--- src/rtl/fifo_merge_arbiter.sv ---
// Registered merge of N_SRC first-word-fall-through FIFOs into a 2-entry skid buffer.
// A burst-locking round-robin arbiter picks the source, and PREEMPT_REQ favours PRIO_SRC.
// Defining FIFO_MERGE_STATS_EN adds the WORD_CNT and PREEMPT_CNT statistics outputs.
module fifo_merge_arbiter #(
    parameter int N_SRC     = 5,
    parameter int BURST_MAX = 16,
    parameter int PRIO_SRC  = 0
) (
    input  logic                 BUS_CLK,
    input  logic                 BUS_RST,
    input  logic [N_SRC-1:0]     SRC_EMPTY,
    input  logic [32*N_SRC-1:0]  SRC_DATA,
    output logic [N_SRC-1:0]     SRC_READ,
    input  logic                 PREEMPT_REQ,
    input  logic                 OUT_READ,
    output logic                 OUT_EMPTY,
    output logic [31:0]          OUT_DATA,
    output logic                 OUT_READ_ERR,
    output logic [N_SRC-1:0]     GRANT
`ifdef FIFO_MERGE_STATS_EN
    ,
    output logic [31:0]          WORD_CNT,
    output logic [15:0]          PREEMPT_CNT
`endif
);
    localparam int IW = $clog2(N_SRC);
    localparam logic [N_SRC-1:0] ONE = 1;

    typedef enum logic {IDLE, LOCKED} state_t;
    state_t state;

    logic [IW-1:0] owner, rr_ptr, rr_pick, sel;
    logic [7:0]    burst_cnt;
    logic          forced;
    logic [31:0]   buf0, buf1;
    logic [1:0]    count;
    logic          pop, push, space, found, take_prio;
    logic          empty_rel, burst_rel, preempt_rel, release_now;
    logic [31:0]   push_data;

    assign OUT_EMPTY = (count == 2'd0);
    assign OUT_DATA  = buf0;
    assign pop       = OUT_READ & ~OUT_EMPTY;
    assign space     = (count != 2'd2) | pop;
    assign SRC_READ  = (state == LOCKED && space) ? (GRANT & ~SRC_EMPTY) : '0;
    assign push      = |SRC_READ;
    assign push_data = SRC_DATA[32*owner +: 32];

    // Round-robin scan from rr_ptr; iterating downward lets the nearest hit win.
    always_comb begin
        int idx;
        idx     = 0;
        found   = 1'b0;
        rr_pick = '0;
        for (int k = N_SRC - 1; k >= 0; k--) begin
            idx = int'(rr_ptr) + k;
            if (idx >= N_SRC) idx = idx - N_SRC;
            if (!SRC_EMPTY[idx]) begin
                found   = 1'b1;
                rr_pick = IW'(idx);
            end
        end
    end

    assign take_prio   = PREEMPT_REQ & ~SRC_EMPTY[PRIO_SRC];
    assign sel         = take_prio ? IW'(PRIO_SRC) : rr_pick;
    assign empty_rel   = SRC_EMPTY[owner] & ~push;
    assign burst_rel   = push && (burst_cnt == 8'(BURST_MAX - 1));
    assign preempt_rel = PREEMPT_REQ && (owner != IW'(PRIO_SRC));
    assign release_now = empty_rel | burst_rel | preempt_rel;

    always_ff @(posedge BUS_CLK or posedge BUS_RST) begin
        if (BUS_RST) begin
            state     <= IDLE;
            GRANT     <= '0;
            owner     <= '0;
            rr_ptr    <= '0;
            burst_cnt <= '0;
            forced    <= 1'b0;
        end else begin
            case (state)
                IDLE: begin
                    if (take_prio || found) begin
                        state     <= LOCKED;
                        owner     <= sel;
                        GRANT     <= ONE << sel;
                        forced    <= take_prio;
                        burst_cnt <= '0;
                    end
                end
                LOCKED: begin
                    if (push) burst_cnt <= burst_cnt + 8'd1;
                    if (release_now) begin
                        state <= IDLE;
                        GRANT <= '0;
                        // A preempt-forced grant must not disturb the round-robin order.
                        if (!forced)
                            rr_ptr <= (owner == IW'(N_SRC - 1)) ? '0 : owner + 1'b1;
                    end
                end
                default: state <= IDLE;
            endcase
        end
    end

    always_ff @(posedge BUS_CLK or posedge BUS_RST) begin
        if (BUS_RST) begin
            count        <= 2'd0;
            buf0         <= '0;
            buf1         <= '0;
            OUT_READ_ERR <= 1'b0;
        end else begin
            OUT_READ_ERR <= OUT_READ & OUT_EMPTY;
            case ({push, pop})
                2'b10: begin
                    if (count == 2'd0) buf0 <= push_data;
                    else               buf1 <= push_data;
                    count <= count + 2'd1;
                end
                2'b01: begin
                    buf0  <= buf1;
                    count <= count - 2'd1;
                end
                2'b11: begin
                    if (count == 2'd1) begin
                        buf0 <= push_data;
                    end else begin
                        buf0 <= buf1;
                        buf1 <= push_data;
                    end
                end
                default: ;
            endcase
        end
    end

`ifdef FIFO_MERGE_STATS_EN
    always_ff @(posedge BUS_CLK or posedge BUS_RST) begin
        if (BUS_RST) begin
            WORD_CNT    <= '0;
            PREEMPT_CNT <= '0;
        end else begin
            if (push && WORD_CNT != 32'hFFFF_FFFF) WORD_CNT <= WORD_CNT + 32'd1;
            if (state == LOCKED && preempt_rel && PREEMPT_CNT != 16'hFFFF)
                PREEMPT_CNT <= PREEMPT_CNT + 16'd1;
        end
    end
`endif

endmodule

--- config.mk ---
export PLATFORM = ihp-sg13g2
export DESIGN_NAME = fifo_merge_arbiter
export DESIGN_NICKNAME = d
export VERILOG_FILES = /design/src/rtl/fifo_merge_arbiter.sv
export SDC_FILE = /design/constraint.sdc
export NUM_CORES = 1
export LEC_CHECK = 0
export BUFFER_PORTS_ARGS = -buffer_cell sg13g2_buf_2
export CORE_MARGIN = 35
export CORE_UTILIZATION = 25
export DETAILED_ROUTE_END_ITERATION = 10
export GPL_ROUTABILITY_DRIVEN = 0
export PLACE_DENSITY = 0.5
export SLEW_MARGIN = 10
export SYNTH_ARGS = -nofsm -noshare
export SYNTH_HDL_FRONTEND = slang
export SYNTH_SLANG_ARGS = --single-unit
--- constraint.sdc ---
create_clock -name BUS_CLK -period 2.9 [get_ports BUS_CLK]
set_input_delay 0.29 -clock BUS_CLK [delete_from_list [all_inputs] [get_ports BUS_CLK]]
set_output_delay 0.29 -clock BUS_CLK [all_outputs]
set_load 0.05 [all_outputs]
==> metrics.cfg, run 1 <==
[worst_setup_path]
cp-end-kind = register
reg2reg_from = rr_ptr[1]$_DFFE_PP0P_
worstReg2RegEnd = GRANT[0]$_DFFE_PP0P_
arrival_ns = 2.22
worst_ep_required_time_ns = 3.08
crit_type = reg2reg
ff2ff_path_depth = 10
rrSetupSlack_ns = 0.86
critical_path.max_fanout = 8
startpoint_type = register

[cells_and_area]
register_area_um2 = 4310
nets = 1042
nFillCells = 2830
final_cell_mix = buf_2 (217), dfrbpq_1 (88), buf_1 (70)
drive_gt1_frac = 0.279
n_antenna_cell = 0
synthToLayoutAreaGrowth_pct = 24.5
multi_input_area_um2 = 5710
final_common_cell = buf_2
final_core_util = 0.317

[timing]
fin_tns_setup_ns = 0
finalMaxSlewViolations = 0
fin_crit_sh = 0.705
finClkSkew_ns = 0.00687
grt_setup_unrepaired = no
setup_viol = 0
worst_pin_slew_ns = 0.624
max_freq_mhz = 489
hold_violations = 0
relSlewSlack = 0.751
drv_fanout = 1
min_period_ns = 2.04

[cts]
cts_buffer_depth = 2
cts_resized = 0
root_buffer = buf_8
ctsHoldBuffers = 0
cts_tree = done
cts_htree_levels = 4
cts_made_buffers = 17
numClockSinks = 88
clkTransAtPathRegs_ns = 0.03
post-cts-setup-buffer-count = 0
clock_latency_ns = 0.30

[synth]
synthTopCellsByArea = dfrbpq_1 (40%), mux4_1 (12%), mux2_1 (7.1%), o21ai_1 (5.2%), a21o_1 (4.5%)
yosysTopAreaCellShare = 0.400
syn_inst = 621
syn_area_per_cell_um2 = 17.3
ys_seq_area_frac = 0.400
synth_flop_cell = dfrbpq_1
yosysWarningCount = 1
syn_nets = 790
synth_top_cell_by_area = dfrbpq_1
synth_area_um2 = 10800
synth_cell_types = 37
synth_seq_cells = 88

[grt]
grt_max_degree = 17
use_metal2 = 0.119
overflow = 0
grt-busiest-layer = Metal2
antenna_found_initial = 0
track_usage = 0.0521
grt_pass1_vias = 5821
grt_first_pass_wirelength_um = 44000
use_metal4 = 0
metal3_usage = 0.0921

[detailed_routing]
drcViolationCount = 0
drt_wl_total_um = 31200
first_pass_iters = 4
ant_nets = 0
via_per_inst = 6.09
drt-initial-drc-count = 187
vias = 5349
wl_per_cell_um = 35.5

[power_and_ir_drop]
power.density_nw_per_um2 = 512
p_sw_frac = 0.333
power_frac_clock = 0.179
p_sw_mw = 2.28
comb_power_share = 0.445
p_leak_nw = 1880
p_int_mw = 4.57
pwr-share-seq = 0.377
ir_worst_vdd_mv = 4.68

[hold_path]
min_path_type = in2reg
min_path_cells = 2
holdCritStartpoint = OUT_READ
min_to = OUT_READ_ERR$_DFF_PP0_

[flow_run]
drv_cap = 0

[die]
fp-row-count = 54
io_pins = 213
die_x_um = 278
initial_core_util = 0.254
core-area_um2 = 42300
tap_cells = 0
fp.dieH_um = 278
dieArea_um2 = 77000

[status]
violations = fanout limit
outcome = finished with violations

[placed_design]
portBuffers = 212
dpl.hpwl_um = 26400

==> through the flow <==
| step | hold WS (ns) | cell area [um^2] | std cells | worst slack (ns) | total power [mW] |
|---|---|---|---|---|---|
| after floorplan | 0.288 | 10800 | 621 | 0.881 | 5.01 |
| after global routing | 0.140 | 13400 | 879 | 0.593 | 7.29 |
| after global placement | 0.295 | 12600 | 854 | 0.744 | 5.71 |
| after CTS | 0.172 | 13400 | 879 | 0.845 | 6.95 |
| after detailed placement | 0.293 | 12600 | 854 | 0.718 | 5.69 |
| final | 0.182 | 13400 | 879 | 0.857 | 6.86 |
==> routing by layer <==
| layer | vias up | wire length [um] |
|---|---|---|
| Metal5 | - | 0 |
| Metal1 | 2809 | - |
| Metal2 | 2496 | 15800 |
| Metal4 | 0 | 230 |
| Metal3 | 44 | 15100 |
==> final cells by class <==
| type | count | area share |
|---|---|---|
| Clock buffer | 17 | 0.0559 |
| Clock inverter | 8 | 0.00325 |
| Inverter | 16 | 0.00663 |
| Multi-Input combinational cell | 462 | 0.426 |
| Sequential cell | 88 | 0.322 |
| Timing Repair Buffer | 288 | 0.187 |
==> flip-flops by register name (all words and copies together) (netlist names) <==
signal,count
OUT_READ_ERR,1
OUT_DATA,32
buf1,32
forced,1
rr_ptr,3
GRANT,5
owner,3
count,2
state,1
burst_cnt,8
==> cell families (layout without fill, tap and decap cells) <==
kind of cell / Yosys count / in the layout / share of synthesized area
AOI/OAI and AO/OA: 153 / 153 / 0.146
xor gates and xnor gates: 11 / 11 / 0.0148
buffers and inverters: 71 / 329 / 0.0693
DFF: 88 / 88 / 0.400
muxes: 76 / 76 / 0.189
and+or+nand+nor: 222 / 222 / 0.180
==> critical path: stages, from the launching register on <==
cell,delay [ns]
dfrbpq_1,0.25
buf_1,0.16
buf_1,0.19
nor2_2,0.08
o21ai_1,0.14
nand4_1,0.26
a221oi_1,0.20
a221oi_1,0.07
o21ai_1,0.31
or4_1,0.19
nand3_1,0.07
==> power groups by stage <==
stage | clock, mW | sequential, mW | combinational [mW]
floorplan | 0 | 2.91 | 2.10
CTS | 1.25 | 2.59 | 3.10
global placement | 0 | 2.60 | 3.10
finish | 1.23 | 2.58 | 3.05
detailed placement | 0 | 2.60 | 3.09
global route | 1.30 | 2.63 | 3.35
==> worst max-delay path by stage <==
stage                               start                       to  slack, ns
CTS                  count[1]$_DFFE_PP0P_  OUT_DATA[6]$_DFFE_PP0P_       0.85
global placement                 OUT_READ  OUT_DATA[6]$_DFFE_PP0P_       0.74
detailed placement               OUT_READ  OUT_DATA[1]$_DFFE_PP0P_       0.72
global route         count[1]$_DFFE_PP0P_  OUT_DATA[6]$_DFFE_PP0P_       0.59
finish              rr_ptr[1]$_DFFE_PP0P_     GRANT[0]$_DFFE_PP0P_       0.86
floorplan                         BUS_RST     GRANT[0]$_DFFE_PP0P_       0.88
==> synthesized netlist by cell type (2+ instances only) <==
library cell,number
nor2_1,59
mux2_1,42
a221oi_1,5
nor2b_2,3
and2_1,38
dfrbpq_1,88
o21ai_1,62
nand2b_1,45
xor2_1,7
buf_16,2
a21o_1,38
buf_1,14
inv_1,15
xnor2_1,4
buf_2,27
buf_4,7
and4_1,2
or3_1,2
nand4_1,6
mux4_1,33
nand3_1,23
nor2b_1,7
nand2_1,19
nor3_1,6
buf_8,5
nor2_2,3
a22oi_1,6
or2_1,3
a21oi_1,41
nor4_1,2
(Power assumes the default switching activity.)
==> run 2, diff against run 1 <==
--- a/config.mk
+++ b/config.mk
@@ -5,12 +5,13 @@
 export SDC_FILE = /design/constraint.sdc
 export NUM_CORES = 1
 export LEC_CHECK = 0
+export ABC_AREA = 1
 export BUFFER_PORTS_ARGS = -buffer_cell sg13g2_buf_2
 export CORE_MARGIN = 35
 export CORE_UTILIZATION = 25
 export DETAILED_ROUTE_END_ITERATION = 10
 export GPL_ROUTABILITY_DRIVEN = 0
-export PLACE_DENSITY = 0.5
+export PLACE_DENSITY = 0.52
 export SLEW_MARGIN = 10
 export SYNTH_ARGS = -nofsm -noshare
 export SYNTH_HDL_FRONTEND = slang
==> constraint.sdc (replaced) <==
create_clock -name BUS_CLK -period 1.7 [get_ports BUS_CLK]
set_input_delay 0.17 -clock BUS_CLK [delete_from_list [all_inputs] [get_ports BUS_CLK]]
set_output_delay 0.17 -clock BUS_CLK [all_outputs]
set_load 0.05 [all_outputs]
==> run 2 against run 1 <==
Against the previous run:
- the run still ends with fanout limit unresolved
- largest power group unchanged
- final cell count rose by 26%
- critical endpoint is now burst_cnt[4]$_DFFE_PP0P_
- die area is 5.1% lower
- sequential power grew 70%
==> metrics.cfg, run 2 <==
[die]
io_pins = 213
dieArea_um2 = 73100
die_x_um = 270
tap_cells = 0
fp.dieH_um = 270
fp-row-count = 52
core-area_um2 = 39300
initial_core_util = 0.255

[grt]
antenna_found_initial = 0
overflow = 0
track_usage = 0.0593
grt_first_pass_wirelength_um = 48200
grt_pass1_vias = 6534
grt_max_degree = 17

[timing]
relSlewSlack = 0.885
setup_viol = 0
finClkSkew_ns = 0.0159
grt_setup_unrepaired = yes
fin_tns_setup_ns = 0
drv_fanout = 1
finalMaxSlewViolations = 0
min_period_ns = 1.67
worst_pin_slew_ns = 0.289
max_freq_mhz = 598
hold_violations = 0
fin_crit_sh = 0.983

[power_and_ir_drop]
report.power.total_mw = 12.6
ir_worst_vdd_mv = 18.5
p_leak_nw = 1660
power.density_nw_per_um2 = 916

[cts]
cts_buffer_depth = 2
clkTransAtPathRegs_ns = 0.03
cts_made_buffers = 17
ctsHoldBuffers = 0
root_buffer = buf_8
numClockSinks = 88
cts_tree = done
clock_latency_ns = 0.31
cts_htree_levels = 4

[worst_setup_path]
worst_ep_required_time_ns = 1.88
crit_type = reg2reg
rrSetupSlack_ns = 0.03
reg2reg_from = rr_ptr[2]$_DFFE_PP0P_
ff2ff_path_depth = 16
cp-end-kind = register
critical_path.max_fanout = 8
arrival_ns = 1.85
worstReg2RegEnd = burst_cnt[4]$_DFFE_PP0P_
startpoint_type = register

[detailed_routing]
drt-initial-drc-count = 216
ant_nets = 0
drcViolationCount = 0
drt_wl_total_um = 33900
wl_per_cell_um = 30.6
vias = 6266
first_pass_iters = 4
via_per_inst = 5.66

[cells_and_area]
final_common_cell = buf_2
register_area_um2 = 4320
final_core_util = 0.351
n_antenna_cell = 0
final_cell_mix = buf_2 (236), nand2_1 (221), buf_1 (116)
multi_input_area_um2 = 5230
synthToLayoutAreaGrowth_pct = 37.4
nFillCells = 2684
drive_gt1_frac = 0.293
nets = 1264

[synth]
synthTopCellsByArea = dfrbpq_1 (43%), nand2_1 (17%), o21ai_1 (6.4%), a22oi_1 (5.9%), nor2_1 (5.1%)
syn_area_per_cell_um2 = 13.1
yosysMostFrequentCell = nand2_1
syn_nets = 937
synth_seq_cells = 88
synth_cell_types = 29
yosysTopAreaCellShare = 0.429
yosysWarningCount = 1
synth_area_um2 = 10000
ys_seq_area_frac = 0.429
synth_flop_cell = dfrbpq_1
syn_inst = 768
synth_top_cell_by_area = dfrbpq_1
yosys-top-cells-count = nand2_1 (232), dfrbpq_1 (88), o21ai_1 (71), nor2_1 (70), a22oi_1 (55)

[placed_design]
portBuffers = 212
dpl.hpwl_um = 28700

[status]
violations = fanout limit
outcome = finished with violations

[hold_path]
min_path_type = in2async

[flow_run]
drv_cap = 0

==> run 2: cell types whose count changed in the layout (fill, tap and decap cells not counted), moves of 23 or more <==
cell,change
nand2_1,+202
nand4_1,+29
buf_1,+46
nand2b_1,-23
and2_1,-37
mux4_1,-33
mux2_1,-42
a22oi_1,+49
a21o_1,-35
==> run 2: worst max path at each step <==
stage,start,to
2_1_floorplan,state$_DFF_PP0_,OUT_DATA[10]$_DFFE_PP0P_
3_3_place_gp,rr_ptr[0]$_DFFE_PP0P_,burst_cnt[4]$_DFFE_PP0P_
3_5_place_dp,rr_ptr[0]$_DFFE_PP0P_,burst_cnt[4]$_DFFE_PP0P_
4_1_cts,rr_ptr[2]$_DFFE_PP0P_,burst_cnt[4]$_DFFE_PP0P_
5_1_grt,rr_ptr[2]$_DFFE_PP0P_,owner[0]$_DFFE_PP0P_
6_report,rr_ptr[2]$_DFFE_PP0P_,burst_cnt[4]$_DFFE_PP0P_
==> run 2: critical path, stage by stage (launching register included) <==
cell,delay [ns]
dfrbpq_2,0.21
buf_2,0.09
nor2_2,0.10
a21oi_2,0.13
nor2_2,0.10
nor3_2,0.05
o21ai_1,0.13
nand2b_2,0.11
buf_2,0.10
nor3_2,0.10
nand2_2,0.07
nand2_2,0.08
nand2_2,0.07
buf_8,0.10
nand2b_2,0.04
nand2_2,0.05
nor2_2,0.05
==> run 2: logic make-up after synthesis <==
| kind of cell | Yosys count | synth area share |
|---|---|---|
| buffers and inverters | 88 | 0.0651 |
| and+or+nand+nor | 410 | 0.327 |
| DFF | 88 | 0.429 |
| xor gates and xnor gates | 4 | 0.00578 |
| AOI/OAI and AO/OA | 178 | 0.173 |
==> run 2: power breakdown <==
group / switching [mW] / internal, mW / total (mW)
clock network: 0.694 / 1.47 / 2.16
logic: 3.83 / 2.24 / 6.07
registers: 0.315 / 4.08 / 4.39
total: 4.84 / 7.79 / 12.6
==> run 2: timing repair <==
| action | CTS | global route |
|---|---|---|
| pin swaps | 4 | 18 |
| endpoints found under the setup margin | 16 | 79 |
| cloned | 0 | 0 |
| gates resized for setup | 2 | 46 |
| setup buffers | 4 | 11 |
==> run 2: area by class of cell <==
| class | count | area share |
|---|---|---|
| inverter | 39 | 0.0176 |
| clock inverter | 8 | 0.00316 |
| timing repair buffer | 357 | 0.229 |
| sequential | 88 | 0.313 |
| clock buffer | 24 | 0.0580 |
| multi-input combinational | 592 | 0.379 |
==> run 2: routing by layer <==
| layer | routed length, um | vias to the layer above | share of wire | GRT usage |
|---|---|---|---|---|
| Metal1 | - | 3331 | - | - |
| Metal2 | 17400 | 2853 | 0.51 | 0.139 |
| Metal3 | 15800 | 82 | 0.47 | 0.102 |
| Metal4 | 721 | 0 | 0.021 | 0 |
| Metal5 | 0 | - | 0 | 0 |
==> run 2: metrics by stage <==
stage	instances	hold WS (ns)	cell area [um^2]	setup slack (ns)
after floorplan	768	0.261	10100	0.00397
after global placement	1061	0.279	12600	-0.0585
after detailed placement	1061	0.282	12600	-0.0683
after CTS	1097	0.0983	13500	0.00264
after global routing	1108	0.0973	13800	-0.0684
final	1108	0.117	13800	0.0282
==> run 3, diff against run 2 <==
--- a/config.mk
+++ b/config.mk
@@ -11,7 +11,7 @@
 export CORE_UTILIZATION = 25
 export DETAILED_ROUTE_END_ITERATION = 10
 export GPL_ROUTABILITY_DRIVEN = 0
-export PLACE_DENSITY = 0.52
+export PLACE_DENSITY = 0.44
 export SLEW_MARGIN = 10
 export SYNTH_ARGS = -nofsm -noshare
 export SYNTH_HDL_FRONTEND = slang
==> run 3 against run 2 <==
Against the previous run:
- the run still ends with fanout limit unresolved
- largest cell class unchanged
- register-to-register slack improved by 0.03 ns
- sequential share of layout area decreased by 0.12 points
- via count increased by 0.99%
- combinational power about the same
==> metrics.cfg, run 3 (synthesis gave the netlist of run 2 again) <==
[worst_setup_path]
rrSetupSlack_ns = 0.06
startpoint_type = register
arrival_ns = 1.81
worst_ep_required_time_ns = 1.87
crit_type = reg2reg
critical_path.max_fanout = 5
cp-end-kind = register
critPathLaunch = rr_ptr[2]$_DFFE_PP0P_
reg2reg_from = rr_ptr[2]$_DFFE_PP0P_

[grt]
antenna_found_initial = 0
metal3_usage = 0.103
use_metal2 = 0.146
use_metal4 = 0
grt_first_pass_wirelength_um = 49500
grt-busiest-layer = Metal2
track_usage = 0.0612
overflow = 0
grt_pass1_vias = 6624
grt_max_degree = 17

[detailed_routing]
drt-initial-drc-count = 273
wl_metal3_um = 16100
vias = 6328
ant_nets = 0
wl_per_cell_um = 31.1
metal2Wirelength_um = 18400
drcViolationCount = 0
via_per_inst = 5.63
drt_wl_total_um = 35000
first_pass_iters = 4
route.metal4.wl_um = 470

[placed_design]
pre_cts_ws_ns = -0.0696
placed_cell_area_um2 = 12700
dpl.hpwl_um = 29400
portBuffers = 212
placed_cells = 1074

[die]
initial_core_util = 0.255
io_pins = 213
fp-row-count = 52
core-area_um2 = 39300
die_x_um = 270
tap_cells = 0
fp.dieH_um = 270
dieArea_um2 = 73100

[timing]
min_period_ns = 1.64
setup_viol = 0
worst_pin_slew_ns = 0.270
max_freq_mhz = 609
setup_slack_ns = 0.0572
fin_crit_sh = 0.966
relSlewSlack = 0.892
hold_violations = 0
finClkSkew_ns = 0.00787
finalMaxSlewViolations = 0
fin_hold_ws_ns = 0.134
grt_setup_unrepaired = yes
drv_fanout = 1

[status]
outcome = finished with violations
violations = fanout limit

[cells_and_area]
n_antenna_cell = 0
final_cell_mix = buf_2 (233), nand2_1 (222), buf_1 (132)
drive_gt1_frac = 0.276
finalInstanceArea_um2 = 13800
register_area_um2 = 4320
fin_cells = 1123
multi_input_area_um2 = 5170
synthToLayoutAreaGrowth_pct = 37.9
nets = 1279
nFillCells = 2692
final_common_cell = buf_2

[cts]
cts_tree = done
cts_made_buffers = 17
cts_buffer_depth = 2
cts_htree_levels = 4
root_buffer = buf_8
clkTransAtPathRegs_ns = 0.03
clock_latency_ns = 0.30
numClockSinks = 88

[power_and_ir_drop]
ir_worst_vdd_mv = 23.7
p_sw_frac = 0.382
comb_power_share = 0.482
p_int_mw = 7.82
pwr-share-seq = 0.347
report.power.total_mw = 12.6
p_sw_mw = 4.83
power.density_nw_per_um2 = 913
p_leak_nw = 1650
power_frac_clock = 0.171

[hold_path]
holdCritStartpoint = SRC_DATA[139]
min_path_type = in2reg

[flow_run]
drv_cap = 0

[run 3: cell type report]
cell class / count / share of cell area
multi-input cells: 592 / 0.373
flip-flops and latches: 88 / 0.312
repair buffers: 372 / 0.237
clock buffers: 24 / 0.0578
inverters: 39 / 0.0168
clock inverters: 8 / 0.00314
[run 3: final timing paths]
| check | endpoint | cells past startpoint |
|---|---|---|
| worst max-delay path | GRANT[3]$_DFFE_PP0P_ | 15 |
| worst min-delay path | buf1[11]$_DFFE_PP0P_ | 3 |
| worst max register to register | GRANT[3]$_DFFE_PP0P_ | 15 |
| worst min register to register | buf1[8]$_DFFE_PP0P_ | 2 |
| max in group asynchronous | OUT_DATA[24]$_DFFE_PP0P_ | 4 |
| min in group asynchronous | burst_cnt[5]$_DFFE_PP0P_ | 2 |
[run 3: stage by stage]
| stage | util | TNS, ns |
|---|---|---|
| 2_1_floorplan | - | 0 |
| 3_3_place_gp | 0.324 | -0.967 |
| 3_5_place_dp | 0.324 | -1.36 |
| 4_1_cts | 0.346 | 0 |
| 5_1_grt | 0.352 | -1.58 |
| 6_report | 0.352 | 0 |
[run 3: critical path: stages (launching register included)]
cell and delay, ns:
dfrbpq_2 0.21, xnor2_1 0.13, buf_2 0.11, inv_2 0.03
o21ai_1 0.11, a21oi_2 0.11, o21ai_1 0.06, a21oi_1 0.09
nand2b_2 0.14, buf_1 0.09, nand2_1 0.05, nand3_1 0.09
buf_4 0.10, nor2_2 0.08, nand2_2 0.06, o21ai_1 0.05
[run 3: metal layers]
layer | share of wire | up-vias
Metal5 | 0 | -
Metal4 | 0.013 | 0
Metal3 | 0.46 | 58
Metal2 | 0.53 | 2905
Metal1 | - | 3365
[run 3: repair_timing]
| item | in CTS | in global routing |
|---|---|---|
| pin swaps | 4 | 10 |
| resized for setup | 1 | 27 |
| hold buffers | 0 | 0 |
| setup buffers | 4 | 13 |
| endpoints found under the setup margin | 28 | 63 |
[run 3: power by group through the flow]
stage	combinational, mW	clock (mW)	sequential, mW
finish	6.10	2.17	4.39
global placement	5.89	0	4.41
floorplan	3.09	0	5.02
CTS	5.92	2.21	4.39
detailed placement	5.84	0	4.42
global route	6.79	2.29	4.46
